===== src/rtl/irq_edge_arbiter_pkg.sv =====
// irq_edge_arbiter_pkg
// Shared constants, FSM state encoding and the priority encode helper used by
// the arbiter and by the downstream encoder stage.
//   N_IRQ       number of request lines (fixed at 4)
//   VEC_W       width of the encoded index
//   state_e     arbiter FSM states
//   prio_encode {valid, index} of the highest set bit (bit N_IRQ-1 highest)
//   idx_onehot  index to one-hot vector
package irq_edge_arbiter_pkg;

    localparam int N_IRQ = 4;
    localparam int VEC_W = 2;

    typedef enum logic [1:0] {
        ST_IDLE    = 2'd0,
        ST_REQ     = 2'd1,
        ST_SERVICE = 2'd2
    } state_e;

    // Ascending scan so the last (highest) set bit overwrites lower ones.
    function automatic logic [VEC_W:0] prio_encode(input logic [N_IRQ-1:0] req);
        logic [VEC_W:0] code;
        code = '0;
        for (int k = 0; k < N_IRQ; k++) begin
            if (req[k]) begin
                code = {1'b1, VEC_W'(k)};
            end
        end
        return code;
    endfunction

    function automatic logic [N_IRQ-1:0] idx_onehot(input logic [VEC_W-1:0] idx);
        return N_IRQ'(1) << idx;
    endfunction

endpackage


===== src/rtl/irq_edge_arbiter_if.sv =====
// irq_edge_arbiter_if
// Request/handshake bundle between the interrupt sources, the arbiter and the
// downstream sequencer.
//   irq, mask, enable   request side inputs to the arbiter
//   ack, eoi            downstream handshake into the arbiter
//   intReq, out         presented request {valid, index}
//   inService           one-hot in-service interrupt
//   pending, noSig      status
// Modports: slave = arbiter side, master = sources/sequencer side.
interface irq_edge_arbiter_if;
    import irq_edge_arbiter_pkg::*;

    logic [N_IRQ-1:0] irq;
    logic [N_IRQ-1:0] mask;
    logic             enable;
    logic             ack;
    logic             eoi;
    logic             intReq;
    logic [VEC_W:0]   out;
    logic [N_IRQ-1:0] inService;
    logic [N_IRQ-1:0] pending;
    logic             noSig;

    modport slave (
        input  irq, mask, enable, ack, eoi,
        output intReq, out, inService, pending, noSig
    );

    modport master (
        output irq, mask, enable, ack, eoi,
        input  intReq, out, inService, pending, noSig
    );

endinterface


===== src/rtl/irq_edge_arbiter_capture.sv =====
// irq_edge_capture
// Rising-edge detector and pending register for the request lines.
//   clk, reset  system clock, synchronous active-high reset
//   irq         raw request lines
//   clear       one-hot clear of the pending bit being acknowledged
//   pending     captured, not yet serviced requests
// Build option IRQ_SYNC_EN: route irq through a 2-flop synchronizer first.
module irq_edge_capture
    import irq_edge_arbiter_pkg::*;
(
    input  logic             clk,
    input  logic             reset,
    input  logic [N_IRQ-1:0] irq,
    input  logic [N_IRQ-1:0] clear,
    output logic [N_IRQ-1:0] pending
);

    logic [N_IRQ-1:0] irq_s;
    logic [N_IRQ-1:0] irq_prev_q;
    logic [N_IRQ-1:0] pending_q, pending_d;

`ifdef IRQ_SYNC_EN
    logic [N_IRQ-1:0] sync1_q, sync2_q;

    always_ff @(posedge clk) begin
        if (reset) begin
            sync1_q <= '0;
            sync2_q <= '0;
        end else begin
            sync1_q <= irq;
            sync2_q <= sync1_q;
        end
    end

    assign irq_s = sync2_q;
`else
    assign irq_s = irq;
`endif

    // A new edge is OR-ed in after the clear so a collision keeps the bit set.
    always_comb begin
        pending_d = (pending_q & ~clear) | (irq_s & ~irq_prev_q);
    end

    always_ff @(posedge clk) begin
        if (reset) begin
            irq_prev_q <= '0;
            pending_q  <= '0;
        end else begin
            irq_prev_q <= irq_s;
            pending_q  <= pending_d;
        end
    end

    assign pending = pending_q;

endmodule


===== src/rtl/irq_edge_arbiter.sv =====
// irq_edge_arbiter
// Captures request edges, arbitrates the highest unmasked pending request and
// presents it to the downstream sequencer via req/ack/eoi.
//   clk, reset  system clock, synchronous active-high reset
//   bus         irq_edge_arbiter_if.slave (requests, handshake, status)
// Build option IRQ_SYNC_EN (in irq_edge_capture) adds an input synchronizer.
//
// state      | meaning
// ST_IDLE    | waiting for enable and an eligible pending request
// ST_REQ     | request presented on out/intReq, frozen until ack or enable drop
// ST_SERVICE | request accepted, inService held until eoi
module irq_edge_arbiter
    import irq_edge_arbiter_pkg::*;
(
    input  logic               clk,
    input  logic               reset,
    irq_edge_arbiter_if.slave  bus
);

    state_e           state_q, state_d;
    logic             int_req_q, int_req_d;
    logic [VEC_W:0]   out_q, out_d;
    logic [N_IRQ-1:0] in_service_q, in_service_d;
    logic [N_IRQ-1:0] clear;
    logic [N_IRQ-1:0] pending;
    logic [N_IRQ-1:0] eligible;
    logic [VEC_W:0]   sel;

    irq_edge_capture u_capture (
        .clk     (clk),
        .reset   (reset),
        .irq     (bus.irq),
        .clear   (clear),
        .pending (pending)
    );

    assign eligible = pending & ~bus.mask;
    assign sel      = prio_encode(eligible);

    always_comb begin
        state_d      = state_q;
        int_req_d    = int_req_q;
        out_d        = out_q;
        in_service_d = in_service_q;
        clear        = '0;
        unique case (state_q)
            ST_IDLE: begin
                if (bus.enable && sel[VEC_W]) begin
                    state_d   = ST_REQ;
                    int_req_d = 1'b1;
                    out_d     = sel;
                end else begin
                    int_req_d = 1'b0;
                    out_d     = '0;
                end
            end
            ST_REQ: begin
                // ack takes precedence over an enable drop in the same cycle.
                if (bus.ack) begin
                    state_d      = ST_SERVICE;
                    int_req_d    = 1'b0;
                    out_d        = '0;
                    in_service_d = idx_onehot(out_q[VEC_W-1:0]);
                    clear        = idx_onehot(out_q[VEC_W-1:0]);
                end else if (!bus.enable) begin
                    state_d   = ST_IDLE;
                    int_req_d = 1'b0;
                    out_d     = '0;
                end
            end
            ST_SERVICE: begin
                if (bus.eoi) begin
                    state_d      = ST_IDLE;
                    in_service_d = '0;
                end
            end
            default: begin
                state_d      = ST_IDLE;
                int_req_d    = 1'b0;
                out_d        = '0;
                in_service_d = '0;
            end
        endcase
    end

    always_ff @(posedge clk) begin
        if (reset) begin
            state_q      <= ST_IDLE;
            int_req_q    <= 1'b0;
            out_q        <= '0;
            in_service_q <= '0;
        end else begin
            state_q      <= state_d;
            int_req_q    <= int_req_d;
            out_q        <= out_d;
            in_service_q <= in_service_d;
        end
    end

    assign bus.intReq    = int_req_q;
    assign bus.out       = out_q;
    assign bus.inService = in_service_q;
    assign bus.pending   = pending;
    assign bus.noSig     = (eligible == '0);

endmodule


===== src/flat_wrapper.sv =====
// flat-port wrapper written by rule: the top's interface ports become plain ports
module irq_edge_arbiter_flat import irq_edge_arbiter_pkg::*;
  (clk, reset, bus_irq, bus_mask, bus_enable, bus_ack, bus_eoi, bus_intReq, bus_out, bus_inService, bus_pending, bus_noSig);
  irq_edge_arbiter_if bus_i ();
  input  logic clk;
  input  logic reset;
  input wire logic [$bits(bus_i.irq)-1:0] bus_irq;
  input wire logic [$bits(bus_i.mask)-1:0] bus_mask;
  input wire logic [$bits(bus_i.enable)-1:0] bus_enable;
  input wire logic [$bits(bus_i.ack)-1:0] bus_ack;
  input wire logic [$bits(bus_i.eoi)-1:0] bus_eoi;
  output wire logic [$bits(bus_i.intReq)-1:0] bus_intReq;
  output wire logic [$bits(bus_i.out)-1:0] bus_out;
  output wire logic [$bits(bus_i.inService)-1:0] bus_inService;
  output wire logic [$bits(bus_i.pending)-1:0] bus_pending;
  output wire logic [$bits(bus_i.noSig)-1:0] bus_noSig;
  assign bus_i.irq = bus_irq;
  assign bus_i.mask = bus_mask;
  assign bus_i.enable = bus_enable;
  assign bus_i.ack = bus_ack;
  assign bus_i.eoi = bus_eoi;
  assign bus_intReq = bus_i.intReq;
  assign bus_out = bus_i.out;
  assign bus_inService = bus_i.inService;
  assign bus_pending = bus_i.pending;
  assign bus_noSig = bus_i.noSig;
  irq_edge_arbiter u_core (.clk(clk), .reset(reset), .bus(bus_i));
endmodule

===== config.mk =====
export PLATFORM = ihp-sg13g2
export DESIGN_NAME = irq_edge_arbiter_flat
export DESIGN_NICKNAME = d
export VERILOG_FILES = /design/src/rtl/irq_edge_arbiter_pkg.sv /design/src/rtl/irq_edge_arbiter_if.sv /design/src/rtl/irq_edge_arbiter_capture.sv /design/src/rtl/irq_edge_arbiter.sv /design/src/flat_wrapper.sv
export SDC_FILE = /design/constraint.sdc
export NUM_CORES = 1
export LEC_CHECK = 0
export BUFFER_PORTS_ARGS = -buffer_cell sg13g2_buf_2
export CORE_AREA = 24 24 87 90
export CTS_CLUSTER_DIAMETER = 120
export DETAILED_ROUTE_END_ITERATION = 12
export DIE_AREA = 0 0 111 114
export PLACE_DENSITY = 0.58
export SYNTH_ARGS = -nofsm -noshare
export SYNTH_HDL_FRONTEND = slang
export SYNTH_HIERARCHICAL = 1
export SYNTH_SLANG_ARGS = --single-unit

===== constraint.sdc =====
create_clock -name clk -period 1.8 [get_ports clk]
set_input_delay 0.09 -clock clk [delete_from_list [all_inputs] [get_ports clk]]
set_output_delay 0.09 -clock clk [all_outputs]
set_load 0.02 [all_outputs]

After elaboration in Yosys (flattened, before gate mapping)
Cells that the tools add are included.
Operators by class
  eq/ne operators: 6
  bitwise gates (word level): 9
  multiplexer cells: 22
  shift-type cells: 1
  reduce and logical (&&, ||, !) cells: 6
Operator list (count)
  $mux W3: 7
  $mux W4: 4
  $and A4 B4 Y4: 3
  $not A4 Y4: 3
  $pmux W4 S3: 1
  $pmux W3 S3: 1
  $mux W2: 4
  $pmux W2 S3: 1
  $reduce_and A3 Y1: 2
  $logic_not A4 Y1: 1
  $ne A2 B2 Y1 const B: 2
  $or A4 B4 Y4: 1
  $shl A1 B2 Y4 const A: 1
  $mux W1: 3
  $ne A3 B3 Y1 const B: 1
  $pmux W1 S3: 1
  $eq A2 B1 Y1 const B: 1
  $eq A2 B2 Y1 const B: 1
  $logic_not A2 Y1: 1
  $ne A2 B1 Y1 const B: 1
  $not A1 Y1: 2
  $reduce_and A2 Y1: 1
  $logic_and A1 B1 Y1: 1
Storage, ports and cells
  output and inout port bits: 13
  word-level logic and storage cells: 50
  register bits: 18

Longest topological paths before layout
Gate-level depths: netlist of run 1.
  depth after elaboration: 9
  gate-level depth with buffers: 5
  gate-level depth less buffers: 5

Modules after synthesis
Netlist of run 1, hierarchy kept.
Modules (own cells, without submodules)
  irq_edge_arbiter: area each 916.3 um^2, sequential area each 440.9 um^2, cells an instance 56, times used 1
  irq_edge_capture: area each 544.3 um^2, sequential area each 391.9 um^2, cells an instance 25, times used 1

Worst setup path before layout of run 1
Ideal clock, no wire load.
  path kind: reg-to-reg
  start point: register u_core.u_capture.pending_q[3], in the netlist u_core/u_capture/pending[3]
  end point: register u_core.out_q[2], in the netlist u_core/bus.out[2]
  path buffers: 0
  clock period less this slack: 0.904 ns
  library setup time: 0.119 ns
  required time: 1.681 ns
  slack: 0.896 ns
  data arrival time: 0.785 ns
  stages on the path, launching flop included: 5
  cells stage by stage: dfrbpq_1 nor2b_2 nor4_2 nor2_1 a21o_1
On the way
  longest elaborated chain between the ends: 5
Ends and longest elaborated chain
  from (decl): line irq_edge_arbiter_capture.sv:20  | logic [N_IRQ-1:0] pending_q, pending_d;
  from (signal assigned): line irq_edge_arbiter_capture.sv:51  | pending_q <= pending_d;
  $and A4 B4 Y4 *: line irq_edge_arbiter.sv:37  | assign eligible = pending & ~bus.mask;
  $mux W3 *: line irq_edge_arbiter_pkg.sv:25  | if (req[k]) begin
  $logic_and A1 B1 Y1: line irq_edge_arbiter.sv:48  | if (bus.enable && sel[VEC_W]) begin
  $mux W3 *: line irq_edge_arbiter.sv:48
  $pmux W3 S3 *: line irq_edge_arbiter.sv:46  | unique case (state_q)
  to (signal assigned): line irq_edge_arbiter.sv:95  | out_q <= out_d;
  to (decl): line irq_edge_arbiter.sv:22  | logic [VEC_W:0] out_q, out_d;
Mark *: on every way between the ends. The rest lies on a longest branch, timed or not.
A chain may end at the register's enable or synchronous reset.

Worst setup path in the final report of run 1
  start point: register u_core.u_capture.pending_q[2], in the netlist u_core/u_capture/pending[2]
  end point: output bus_noSig
On the way
  longest elaborated chain between the ends: 2
Ends and longest elaborated chain
  $and A4 B4 Y4: line irq_edge_arbiter.sv:37
  $logic_not A4 Y1: line irq_edge_arbiter.sv:104  | assign bus.noSig = (eligible == '0);
  to (decl): line flat_wrapper.sv:16  | output wire logic [$bits(bus_i.noSig)-1:0] bus_noSig;
Every way passes these cells.

==> reports/qor.txt, run 1 <==
port bufs: 25
main combinational cell family by area after synthesis: simple AND/OR/NAND/NOR gates
Final HPWL DP: 2390 um
Max FO, Critical Path: 4
status: finished, final reports clean
period utilization: 52.1%
FMAX: 1070 MHz
placed inst area: 1800 sq um
post-CTS sizing: 0
max-fanout violation count: 0
RR Startpoint: u_core/state_q[0]$_SDFFE_PP0P_
Final setup viols: 0
Worst Tran Pin Value: 0.208 ns
Commonest cells post-synth: 17 x dfrbpq_1, 9 x nand2b_1, 8 x nor2_1, 8 x nor2b_1
critical path class: flip-flop to output port
TritonRoute pass-1 iters: 3
crit path DAT: 0.85 ns
DIE WIDTH: 111 um
Final min period: 0.937 ns
largest cells by area after synthesis: dfrbpq_1 57%, a21o_1 6.1%, nand2b_1 5.6%
clk sinks: 17
post-synthesis xor/xnor area fraction: 0%
Max-Cap Viols: 0
compound-gate portion of the synthesized area: 10.4%
Well-Tap Cells: 0
area leader, netlist: dfrbpq_1
post-synthesis simple-gate area fraction: 28.6%
Final Util: 49.0%
initial antenna violation count: 0
TritonCTS clock tree: done
P&R area growth vs syn: 27.7%
core area: 3800 sq um
Main synth FF type: dfrbpq_1
relative slew slack: 91.7%
crit path capture: bus_noSig
Finished Layout Cells: 130
clk slew on worst S/H paths: 0.06 ns
RSZ-0062 raised after global routing: false
Final Wtd Congestion: 0.517
PwrDens: 403 nW/um^2
nets: 142
flip-flop and latch area: 833 sq um
CTS hold repair buffers: 0
Static Leak: 126 nW
Metal3 wire length: 1270 um
vias per inst: 4.98
placed insts: 122
share of cells above drive strength 1: 28.5%
worst clock skew: 0.00453 ns
Syn Area/Cell: 18.0 sq um
Root Buffer: buf_2
wl on Metal2: 1550 um
Worst setup SP type: flip-flop
worst hold slack: 0.0535 ns
Initial Utilization: 38.4%
Yosys cell types: 22
cell area after synthesis: 1460 sq um
num rows: 16
R2R Path End: u_core/u_capture/pending[0]$_SDFF_PP0_
Final ANT Viol Nets: 0
clk buf depth: 2
top-area cell type share of the netlist area: 57.0%
initial drt markers: 18
Worst R2R Path Depth: 5
gr usage total: 3.43%
min-delay worst type: primary input to flip-flop
cell count after synthesis: 81
vias after detailed routing: 648
Final Max Slew Viols: 0
postcts setup bufs: 0
Fillers: 246
count leader, synth: dfrbpq_1
wire length on Metal4: 39 um
Diodes inserted: 0
Overflow after GRT: 0
Seq/Total Area, Yosys: 57.0%
synthesized flop and latch total: 17
WL/cell: 22.0 um
I/O Pins: 26
CTS Buf Count: 5
area of the multi-input gates: 588 sq um
CP endpoint kind: output port
Synth Warn #: 5
vias in the first global route: 685
TNS Setup: 0 ns
die outline height: 114 um
CP required: 1.71 ns
R2R setup slack: 0.96 ns
final hold vios: 0
crit path launch: u_core/u_capture/pending[2]$_SDFF_PP0_
largest net degree at the start of global routing: 8
total wire length: 2860 um
post-synthesis mux area share: 1.24%
H-Tree Depth: 2
Die ar.: 12700 sq um
drt drc: 0
first-pass GRT wire length: 4360 um
Peak VDD IR: 1.91 mV
worst skew pair latency: 0.19 ns
final instance area: 1870 sq um
==> how the worst min path moves through the flow <==
| stage | start | cells past startpoint | slack, ns | end |
|---|---|---|---|---|
| 2_1_floorplan | reset | 1 | 0.14 | u_core/state_q[1]$_SDFFE_PP0P_ |
| 5_1_grt | bus_irq[1] | 2 | 0.02 | u_core/u_capture/irq_prev_q[1]$_SDFF_PP0_ |
| 3_5_place_dp | bus_irq[3] | 2 | 0.25 | u_core/u_capture/irq_prev_q[3]$_SDFF_PP0_ |
| 4_1_cts | bus_irq[1] | 2 | 0.04 | u_core/u_capture/irq_prev_q[1]$_SDFF_PP0_ |
| 6_report | bus_irq[1] | 2 | 0.05 | u_core/u_capture/irq_prev_q[1]$_SDFF_PP0_ |
| 3_3_place_gp | bus_irq[3] | 2 | 0.25 | u_core/u_capture/irq_prev_q[3]$_SDFF_PP0_ |
==> logic make-up (layout without fill, tap and decap cells) <==
kind of cell | Yosys count | after routing
DFF | 17 | 17
other | 2 | 17
and+or+nand+nor | 43 | 43
AOI/OAI and AO/OA | 14 | 14
muxes | 1 | 1
buffers and inverters | 4 | 38
==> metal layers <==
layer / GRT usage, % / part of all wire (%) / vias to the layer above
Metal1: - / - / 366
Metal2: 8.79 / 54 / 274
Metal3: 5.40 / 44 / 8
Metal4: 0 / 1.4 / 0
Metal5: 0 / 0 / -
==> cell usage in the layout, fill, tap and decap left out, drive strengths merged <==
cell type	n
buf	32
dfrbpq	17
tiehi	17
nand2b	10
nor2b	10
nor2	9
a21o	7
a21oi	7
inv	6
nor3	4
nor4	3
nand3b	2
nand3	2
nand2	1
nand4	1
mux2	1
or2	1
==> registers in the layout, summed over array words and instances (netlist names) <==
name / count
u_core/u_capture/irq_prev_q: 4
u_core/bus.inService: 4
u_core/state_q: 2
u_core/u_capture/pending: 4
u_core/bus.out: 3
==> layout make-up <==
class	instances	share of cell area [%]
clock inverter	3	0.875
multi-input combinational	58	31.5
timing repair buffer	27	12.9
tie	17	6.61
clock buffer	5	2.43
inverter	3	0.973
sequential	17	44.6
==> report_power, final <==
group	internal (W)	total (W)	switching [W]
Sequential	0.000528	0.000536	0.00000809
Combinational	0.0000337	0.0000724	0.0000387
Clock	0.0000600	0.000144	0.0000836
Total	0.000622	0.000753	0.000130
==> critical path: stages, from the launching register on <==
cell and delay (ns):
dfrbpq_1 0.20, nor2b_1 0.10, nor4_2 0.20, buf_2 0.16
==> stage by stage <==
| stage | setup slack (ns) | power (W) |
|---|---|---|
| 2_1_floorplan | 0.896 | 0.000584 |
| 3_3_place_gp | 0.944 | 0.000617 |
| 3_5_place_dp | 0.948 | 0.000618 |
| 4_1_cts | 0.839 | 0.000761 |
| 5_1_grt | 0.769 | 0.000789 |
| 6_report | 0.863 | 0.000753 |
(Power assumes the default switching activity.)
==> run 2, diff against run 1 <==
--- a/config.mk
+++ b/config.mk
@@ -10,7 +10,7 @@
 export CTS_CLUSTER_DIAMETER = 120
 export DETAILED_ROUTE_END_ITERATION = 12
 export DIE_AREA = 0 0 111 114
-export PLACE_DENSITY = 0.58
+export PLACE_DENSITY = 0.61
 export SYNTH_ARGS = -nofsm -noshare
 export SYNTH_HDL_FRONTEND = slang
 export SYNTH_HIERARCHICAL = 1
==> constraint.sdc (replaced) <==
create_clock -name clk -period 0.8 [get_ports clk]
set_input_delay 0.04 -clock clk [delete_from_list [all_inputs] [get_ports clk]]
set_output_delay 0.04 -clock clk [all_outputs]
set_load 0.02 [all_outputs]
==> reports/qor.txt, run 2 (same netlist as run 1, synthesis figures left out) <==
critical path class: flip-flop to output port
WL/cell: 21.0 um
Die ar.: 12700 sq um
TritonCTS clock tree: done
Final Max Slew Viols: 0
vias after detailed routing: 705
share of power burned in registers: 68.9%
Final Wtd Congestion: 0.512
clk slew on worst S/H paths: 0.06 ns
combinational share of power: 11.7%
initial drt markers: 32
total wire length: 3070 um
relative slew slack: 93.9%
crit path DAT: 0.79 ns
Max-Cap Viols: 0
share of cells above drive strength 1: 38.4%
Worst R2R Path Depth: 5
largest net degree at the start of global routing: 9
nets: 158
leading cell types in the layout, fill and taps excluded: 31 x buf_2, 17 x tiehi, 12 x dfrbpq_1, 11 x buf_1, 9 x nand2b_1
R2R setup slack: -0.01 ns
TritonRoute pass-1 iters: 3
I/O Pins: 26
violated checks: setup timing
Clk pwr share: 19.4%
Final HPWL DP: 2380 um
worst clock skew: 0.00244 ns
drt drc: 0
FMAX: 1200 MHz
Worst setup SP type: flip-flop
PwrDens: 827 nW/um^2
sw frac: 18.4%
CP endpoint kind: output port
min-delay worst type: primary input to flip-flop
first-pass GRT wire length: 4730 um
clk buf depth: 2
Fillers: 230
final hold vios: 0
Internal: 0.00143 W
worst hold slack: 0.0147 ns
DIE WIDTH: 111 um
core area: 3800 sq um
worst skew pair latency: 0.19 ns
commonest non-fill, non-tap cell in the layout: buf_2
Max FO, Critical Path: 2
die outline height: 114 um
final setup margin: -0.0313 ns
H-Tree Depth: 2
num rows: 16
max-fanout violation count: 0
P&R area growth vs syn: 45.0%
Worst Tran Pin Value: 0.154 ns
port bufs: 25
initial antenna violation count: 0
Hold EP: u_core/state_q[0]$_SDFFE_PP0P_
vias in the first global route: 753
PnR Total Power: 0.00175 W
status: complete, but fails checks
Hold Path Origin: bus_enable
Final ANT Viol Nets: 0
CTS Buf Count: 5
net switching power: 0.000321 W
Well-Tap Cells: 0
CP required: 0.76 ns
Initial Utilization: 38.4%
gr usage total: 3.64%
Overflow after GRT: 0
RSZ-0062 raised after global routing: true
Hold Path Stages: 3
period utilization: 104%
Root Buffer: buf_2
Final min period: 0.831 ns
RR Startpoint: u_core/u_capture/pending[3]$_SDFF_PP0_
clk sinks: 17
Peak VDD IR: 6.96 mV
Static Leak: 114 nW
Final setup viols: 2
Diodes inserted: 0
R2R Path End: u_core/bus.out[2]$_SDFFE_PP0P_
vias per inst: 4.83
run 2: cell count changes in the layout (fill, tap and decap cells not counted), moves of 4 or more:
cell	change
dlygate4sd3_1	+4
dfrbpq_2	+5
buf_1	+9
dfrbpq_1	-5
run 2: layer usage:
metal	vias to the layer above	wire length, um	GRT usage [%]
Metal5	-	0	0
Metal3	6	1270	5.66
Metal2	301	1780	9.41
Metal4	0	19	0
Metal1	398	-	-
run 2: layout make-up:
| class | count | area (sq um) | area share, % |
|---|---|---|---|
| flip-flops and latches | 17 | 842 | 39.8 |
| multi-input cells | 58 | 648 | 30.6 |
| repair buffers | 43 | 419 | 19.8 |
| tie cells | 17 | 123 | 5.83 |
| clock buffers | 5 | 45.4 | 2.14 |
| inverters | 3 | 23.6 | 1.11 |
| clock inverters | 3 | 16.3 | 0.771 |
run 2: critical path: stages, from the launching register on:
cell and delay [ns]:
dfrbpq_1 0.19, nor2b_2 0.09, nor4_2 0.18, buf_2 0.15
run 2: worst max path at each step:
| stage | startpoint | to | slack (ns) | cells after the start |
|---|---|---|---|---|
| 2_1_floorplan | u_core/u_capture/pending[2]$_SDFF_PP0_ | u_core/bus.out[2]$_SDFFE_PP0P_ | -0.05 | 4 |
| 3_3_place_gp | u_core/state_q[0]$_SDFFE_PP0P_ | u_core/u_capture/pending[1]$_SDFF_PP0_ | -0.01 | 5 |
| 3_5_place_dp | u_core/state_q[0]$_SDFFE_PP0P_ | u_core/u_capture/pending[1]$_SDFF_PP0_ | -0.03 | 5 |
| 4_1_cts | u_core/u_capture/pending[0]$_SDFF_PP0_ | bus_noSig | -0.03 | 3 |
| 5_1_grt | u_core/u_capture/pending[3]$_SDFF_PP0_ | bus_noSig | -0.12 | 3 |
| 6_report | u_core/u_capture/pending[3]$_SDFF_PP0_ | bus_noSig | -0.03 | 3 |
run 2: repair_timing:
action | CTS | global route
endpoints found under the hold margin | 4 | 0
setup buffers | 3 | 1
resized for setup | 3 | 14
hold buffers | 4 | 0
endpoints found under the setup margin | 8 | 13
pin swaps | 1 | 7
run 2: per-stage QoR:
step | util, % | TNS [ns] | setup slack, ns | instances | area [sq um]
after detailed placement | 49.3 | -0.0322 | -0.0269 | 130 | 1870
after CTS | 53.7 | -0.0282 | -0.0282 | 145 | 2040
final | 55.7 | -0.0453 | -0.0313 | 146 | 2120
after floorplan | - | -0.0511 | -0.0511 | 96 | 1570
after global routing | 55.7 | -0.344 | -0.116 | 146 | 2120
after global placement | 49.3 | -0.0105 | -0.0105 | 130 | 1870
run 2: power by group through the flow:
| stage | Clock [W] | Sequential (W) | Combinational, W |
|---|---|---|---|
| after floorplan | 0 | 0.00124 | 0.0000803 |
| after global placement | 0 | 0.00122 | 0.000173 |
| after detailed placement | 0 | 0.00122 | 0.000175 |
| after CTS | 0.000357 | 0.00120 | 0.000194 |
| after global routing | 0.000397 | 0.00121 | 0.000228 |
| final | 0.000340 | 0.00121 | 0.000204 |
==> run 3, diff against run 2 <==
--- a/config.mk
+++ b/config.mk
@@ -10,8 +10,7 @@
 export CTS_CLUSTER_DIAMETER = 120
 export DETAILED_ROUTE_END_ITERATION = 12
 export DIE_AREA = 0 0 111 114
-export PLACE_DENSITY = 0.61
+export PLACE_DENSITY = 0.59
 export SYNTH_ARGS = -nofsm -noshare
 export SYNTH_HDL_FRONTEND = slang
-export SYNTH_HIERARCHICAL = 1
 export SYNTH_SLANG_ARGS = --single-unit
==> reports/qor.txt, run 3 <==
total wire length: 3070 um
Peak VDD IR: 6.26 mV
Internal: 0.00142 W
net switching power: 0.000319 W
CP endpoint kind: flip-flop
Final min period: 0.800 ns
Overflow after GRT: 0
Diodes inserted: 0
leading cell types in the layout, fill and taps excluded: 35 x buf_2, 17 x tiehi, 12 x dfrbpq_1, 10 x nand2b_1, 10 x o21ai_1
vias after detailed routing: 687
compound-gate portion of the synthesized area: 14.5%
Yosys cell types: 20
I/O Pins: 26
Well-Tap Cells: 0
vias per inst: 4.77
DIE WIDTH: 111 um
Hold Path Stages: 2
post-synthesis mux area share: 0%
TritonRoute pass-1 iters: 4
Seq/Total Area, Yosys: 59.4%
port bufs: 25
Initial Utilization: 36.9%
final hold vios: 0
Worst R2R Path Depth: 5
Max FO, Critical Path: 5
period utilization: 100%
initial antenna violation count: 0
Static Leak: 120 nW
PnR Total Power: 0.00174 W
Root Buffer: buf_2
RSZ-0062 raised after global routing: true
CTS Buf Count: 5
max-fanout violation count: 0
final setup margin: 0.000171 ns
RR Startpoint: u_core.state_q[1]$_SDFFE_PP0P_
Synth Warn #: 1
largest cells by area after synthesis: dfrbpq_1 59%, nand2b_1 6.5%, o21ai_1 6.5%
clk sinks: 17
min-delay worst type: primary input to flip-flop
pre-CTS setup slack: -0.0366 ns
P&R area growth vs syn: 44.1%
H-Tree Depth: 2
clk buf depth: 2
Hold EP: u_core.state_q[1]$_SDFFE_PP0P_
relative slew slack: 93.0%
die outline height: 114 um
Clk pwr share: 19.6%
Final HPWL DP: 2350 um
initial drt markers: 33
cell area after synthesis: 1400 sq um
share of cells above drive strength 1: 35.4%
worst skew pair latency: 0.19 ns
Main synth FF type: dfrbpq_1
nets: 156
worst clock skew: 0.00303 ns
top-area cell type share of the netlist area: 59.4%
sw frac: 18.3%
clk slew on worst S/H paths: 0.06 ns
CP required: 0.87 ns
synthesized flop and latch total: 17
vias in the first global route: 713
main combinational cell family by area after synthesis: simple AND/OR/NAND/NOR gates
R2R setup slack: 0.0002 ns
Final setup viols: 0
Commonest cells post-synth: 17 x dfrbpq_1, 10 x nand2b_1, 10 x o21ai_1, 8 x nor2b_1, 7 x a21oi_1
Max-Cap Viols: 0
PwrDens: 861 nW/um^2
combinational share of power: 11.0%
post-synthesis simple-gate area fraction: 23.0%
R2R Path End: u_core.u_capture.pending[1]$_SDFF_PP0_
core area: 3800 sq um
status: finished, final reports clean
Final Wtd Congestion: 0.517
cell count after synthesis: 81
Syn Area/Cell: 17.3 sq um
first-pass GRT wire length: 4560 um
critical path class: flip-flop to flip-flop
crit path DAT: 0.87 ns
Worst Tran Pin Value: 0.176 ns
WL/cell: 21.3 um
TritonCTS clock tree: done
largest net degree at the start of global routing: 9
drt drc: 0
gr usage total: 3.57%
post-synthesis xor/xnor area fraction: 0%
Final ANT Viol Nets: 0
share of power burned in registers: 69.4%
Die ar.: 12700 sq um
Hold Path Origin: reset
area leader, netlist: dfrbpq_1
num rows: 16
count leader, synth: dfrbpq_1
Worst setup SP type: flip-flop
FMAX: 1250 MHz
Final Max Slew Viols: 0
commonest non-fill, non-tap cell in the layout: buf_2
run 3: power groups by stage:
stage	Combinational, W	Sequential (W)	Clock, W
floorplan	0.0000814	0.00123	0
global placement	0.000163	0.00122	0
detailed placement	0.000165	0.00122	0
CTS	0.000179	0.00121	0.000349
global route	0.000212	0.00121	0.000397
finish	0.000192	0.00121	0.000341
run 3: how the worst max path moves through the flow:
stage                                           startpoint                                endpoint  slack (ns)
CTS                 u_core.u_capture.pending[1]$_SDFF_PP0_                               bus_noSig      -0.009
global route        u_core.u_capture.pending[1]$_SDFF_PP0_                               bus_noSig       -0.07
finish                      u_core.state_q[1]$_SDFFE_PP0P_  u_core.u_capture.pending[1]$_SDFF_PP0_      0.0002
global placement            u_core.state_q[0]$_SDFFE_PP0P_          u_core.bus.intReq$_SDFFE_PP0P_       0.002
detailed placement          u_core.state_q[0]$_SDFFE_PP0P_          u_core.bus.out[1]$_SDFFE_PP0P_       -0.04
floorplan           u_core.u_capture.pending[3]$_SDFF_PP0_          u_core.bus.intReq$_SDFFE_PP0P_        0.05
run 3: worst max-delay path: stages (launching register included):
cell and delay [ns]:
dfrbpq_2 0.21, nor2b_2 0.07, nand3b_1 0.12, buf_2 0.11, o21ai_1 0.09, a21oi_1 0.08
run 3: kinds of logic (layout without fill, tap and decap cells):
| family | Yosys count | in the layout |
|---|---|---|
| and+or+nand+nor | 36 | 36 |
| buffers and inverters | 6 | 53 |
| DFF | 17 | 17 |
| other | 1 | 17 |
| AOI/OAI and AO/OA | 21 | 21 |
run 3: stage by stage:
| stage | hold WS (ns) | util [%] | setup TNS, ns | instances | area (sq um) |
|---|---|---|---|---|---|
| 6_report | 0.0537 | 53.1 | 0 | 144 | 2020 |
| 2_1_floorplan | 0.130 | - | 0 | 97 | 1520 |
| 5_1_grt | 0.0381 | 53.1 | -0.338 | 144 | 2020 |
| 3_5_place_dp | 0.204 | 47.2 | -0.0842 | 128 | 1800 |
| 3_3_place_gp | 0.202 | 47.2 | 0 | 128 | 1800 |
| 4_1_cts | 0.00121 | 51.2 | -0.00921 | 142 | 1950 |
run 3: final cells by class:
class                           instances  area (sq um)
Fill cell                             232          1780
Sequential cell                        17           842
Multi-Input combinational cell         57           561
Timing Repair Buffer                   41           412
Tie cell                               17           123
Clock buffer                            5          45.4
Inverter                                4          21.8
Clock inverter                          3          16.3
run 3: repair_timing:
action,CTS,global route
resized for setup,7,11
pin swaps,2,9
hold buffers,3,1
hold endpoints to repair,3,1
endpoints found under the setup margin,7,13
setup buffers,4,1
run 3: per-layer routing:
layer | vias up | track usage (%) | routed length (um)
Metal5 | - | 0 | 0
Metal4 | 0 | 0 | 25
Metal3 | 3 | 5.71 | 1370
Metal2 | 295 | 9.02 | 1670
Metal1 | 389 | - | -
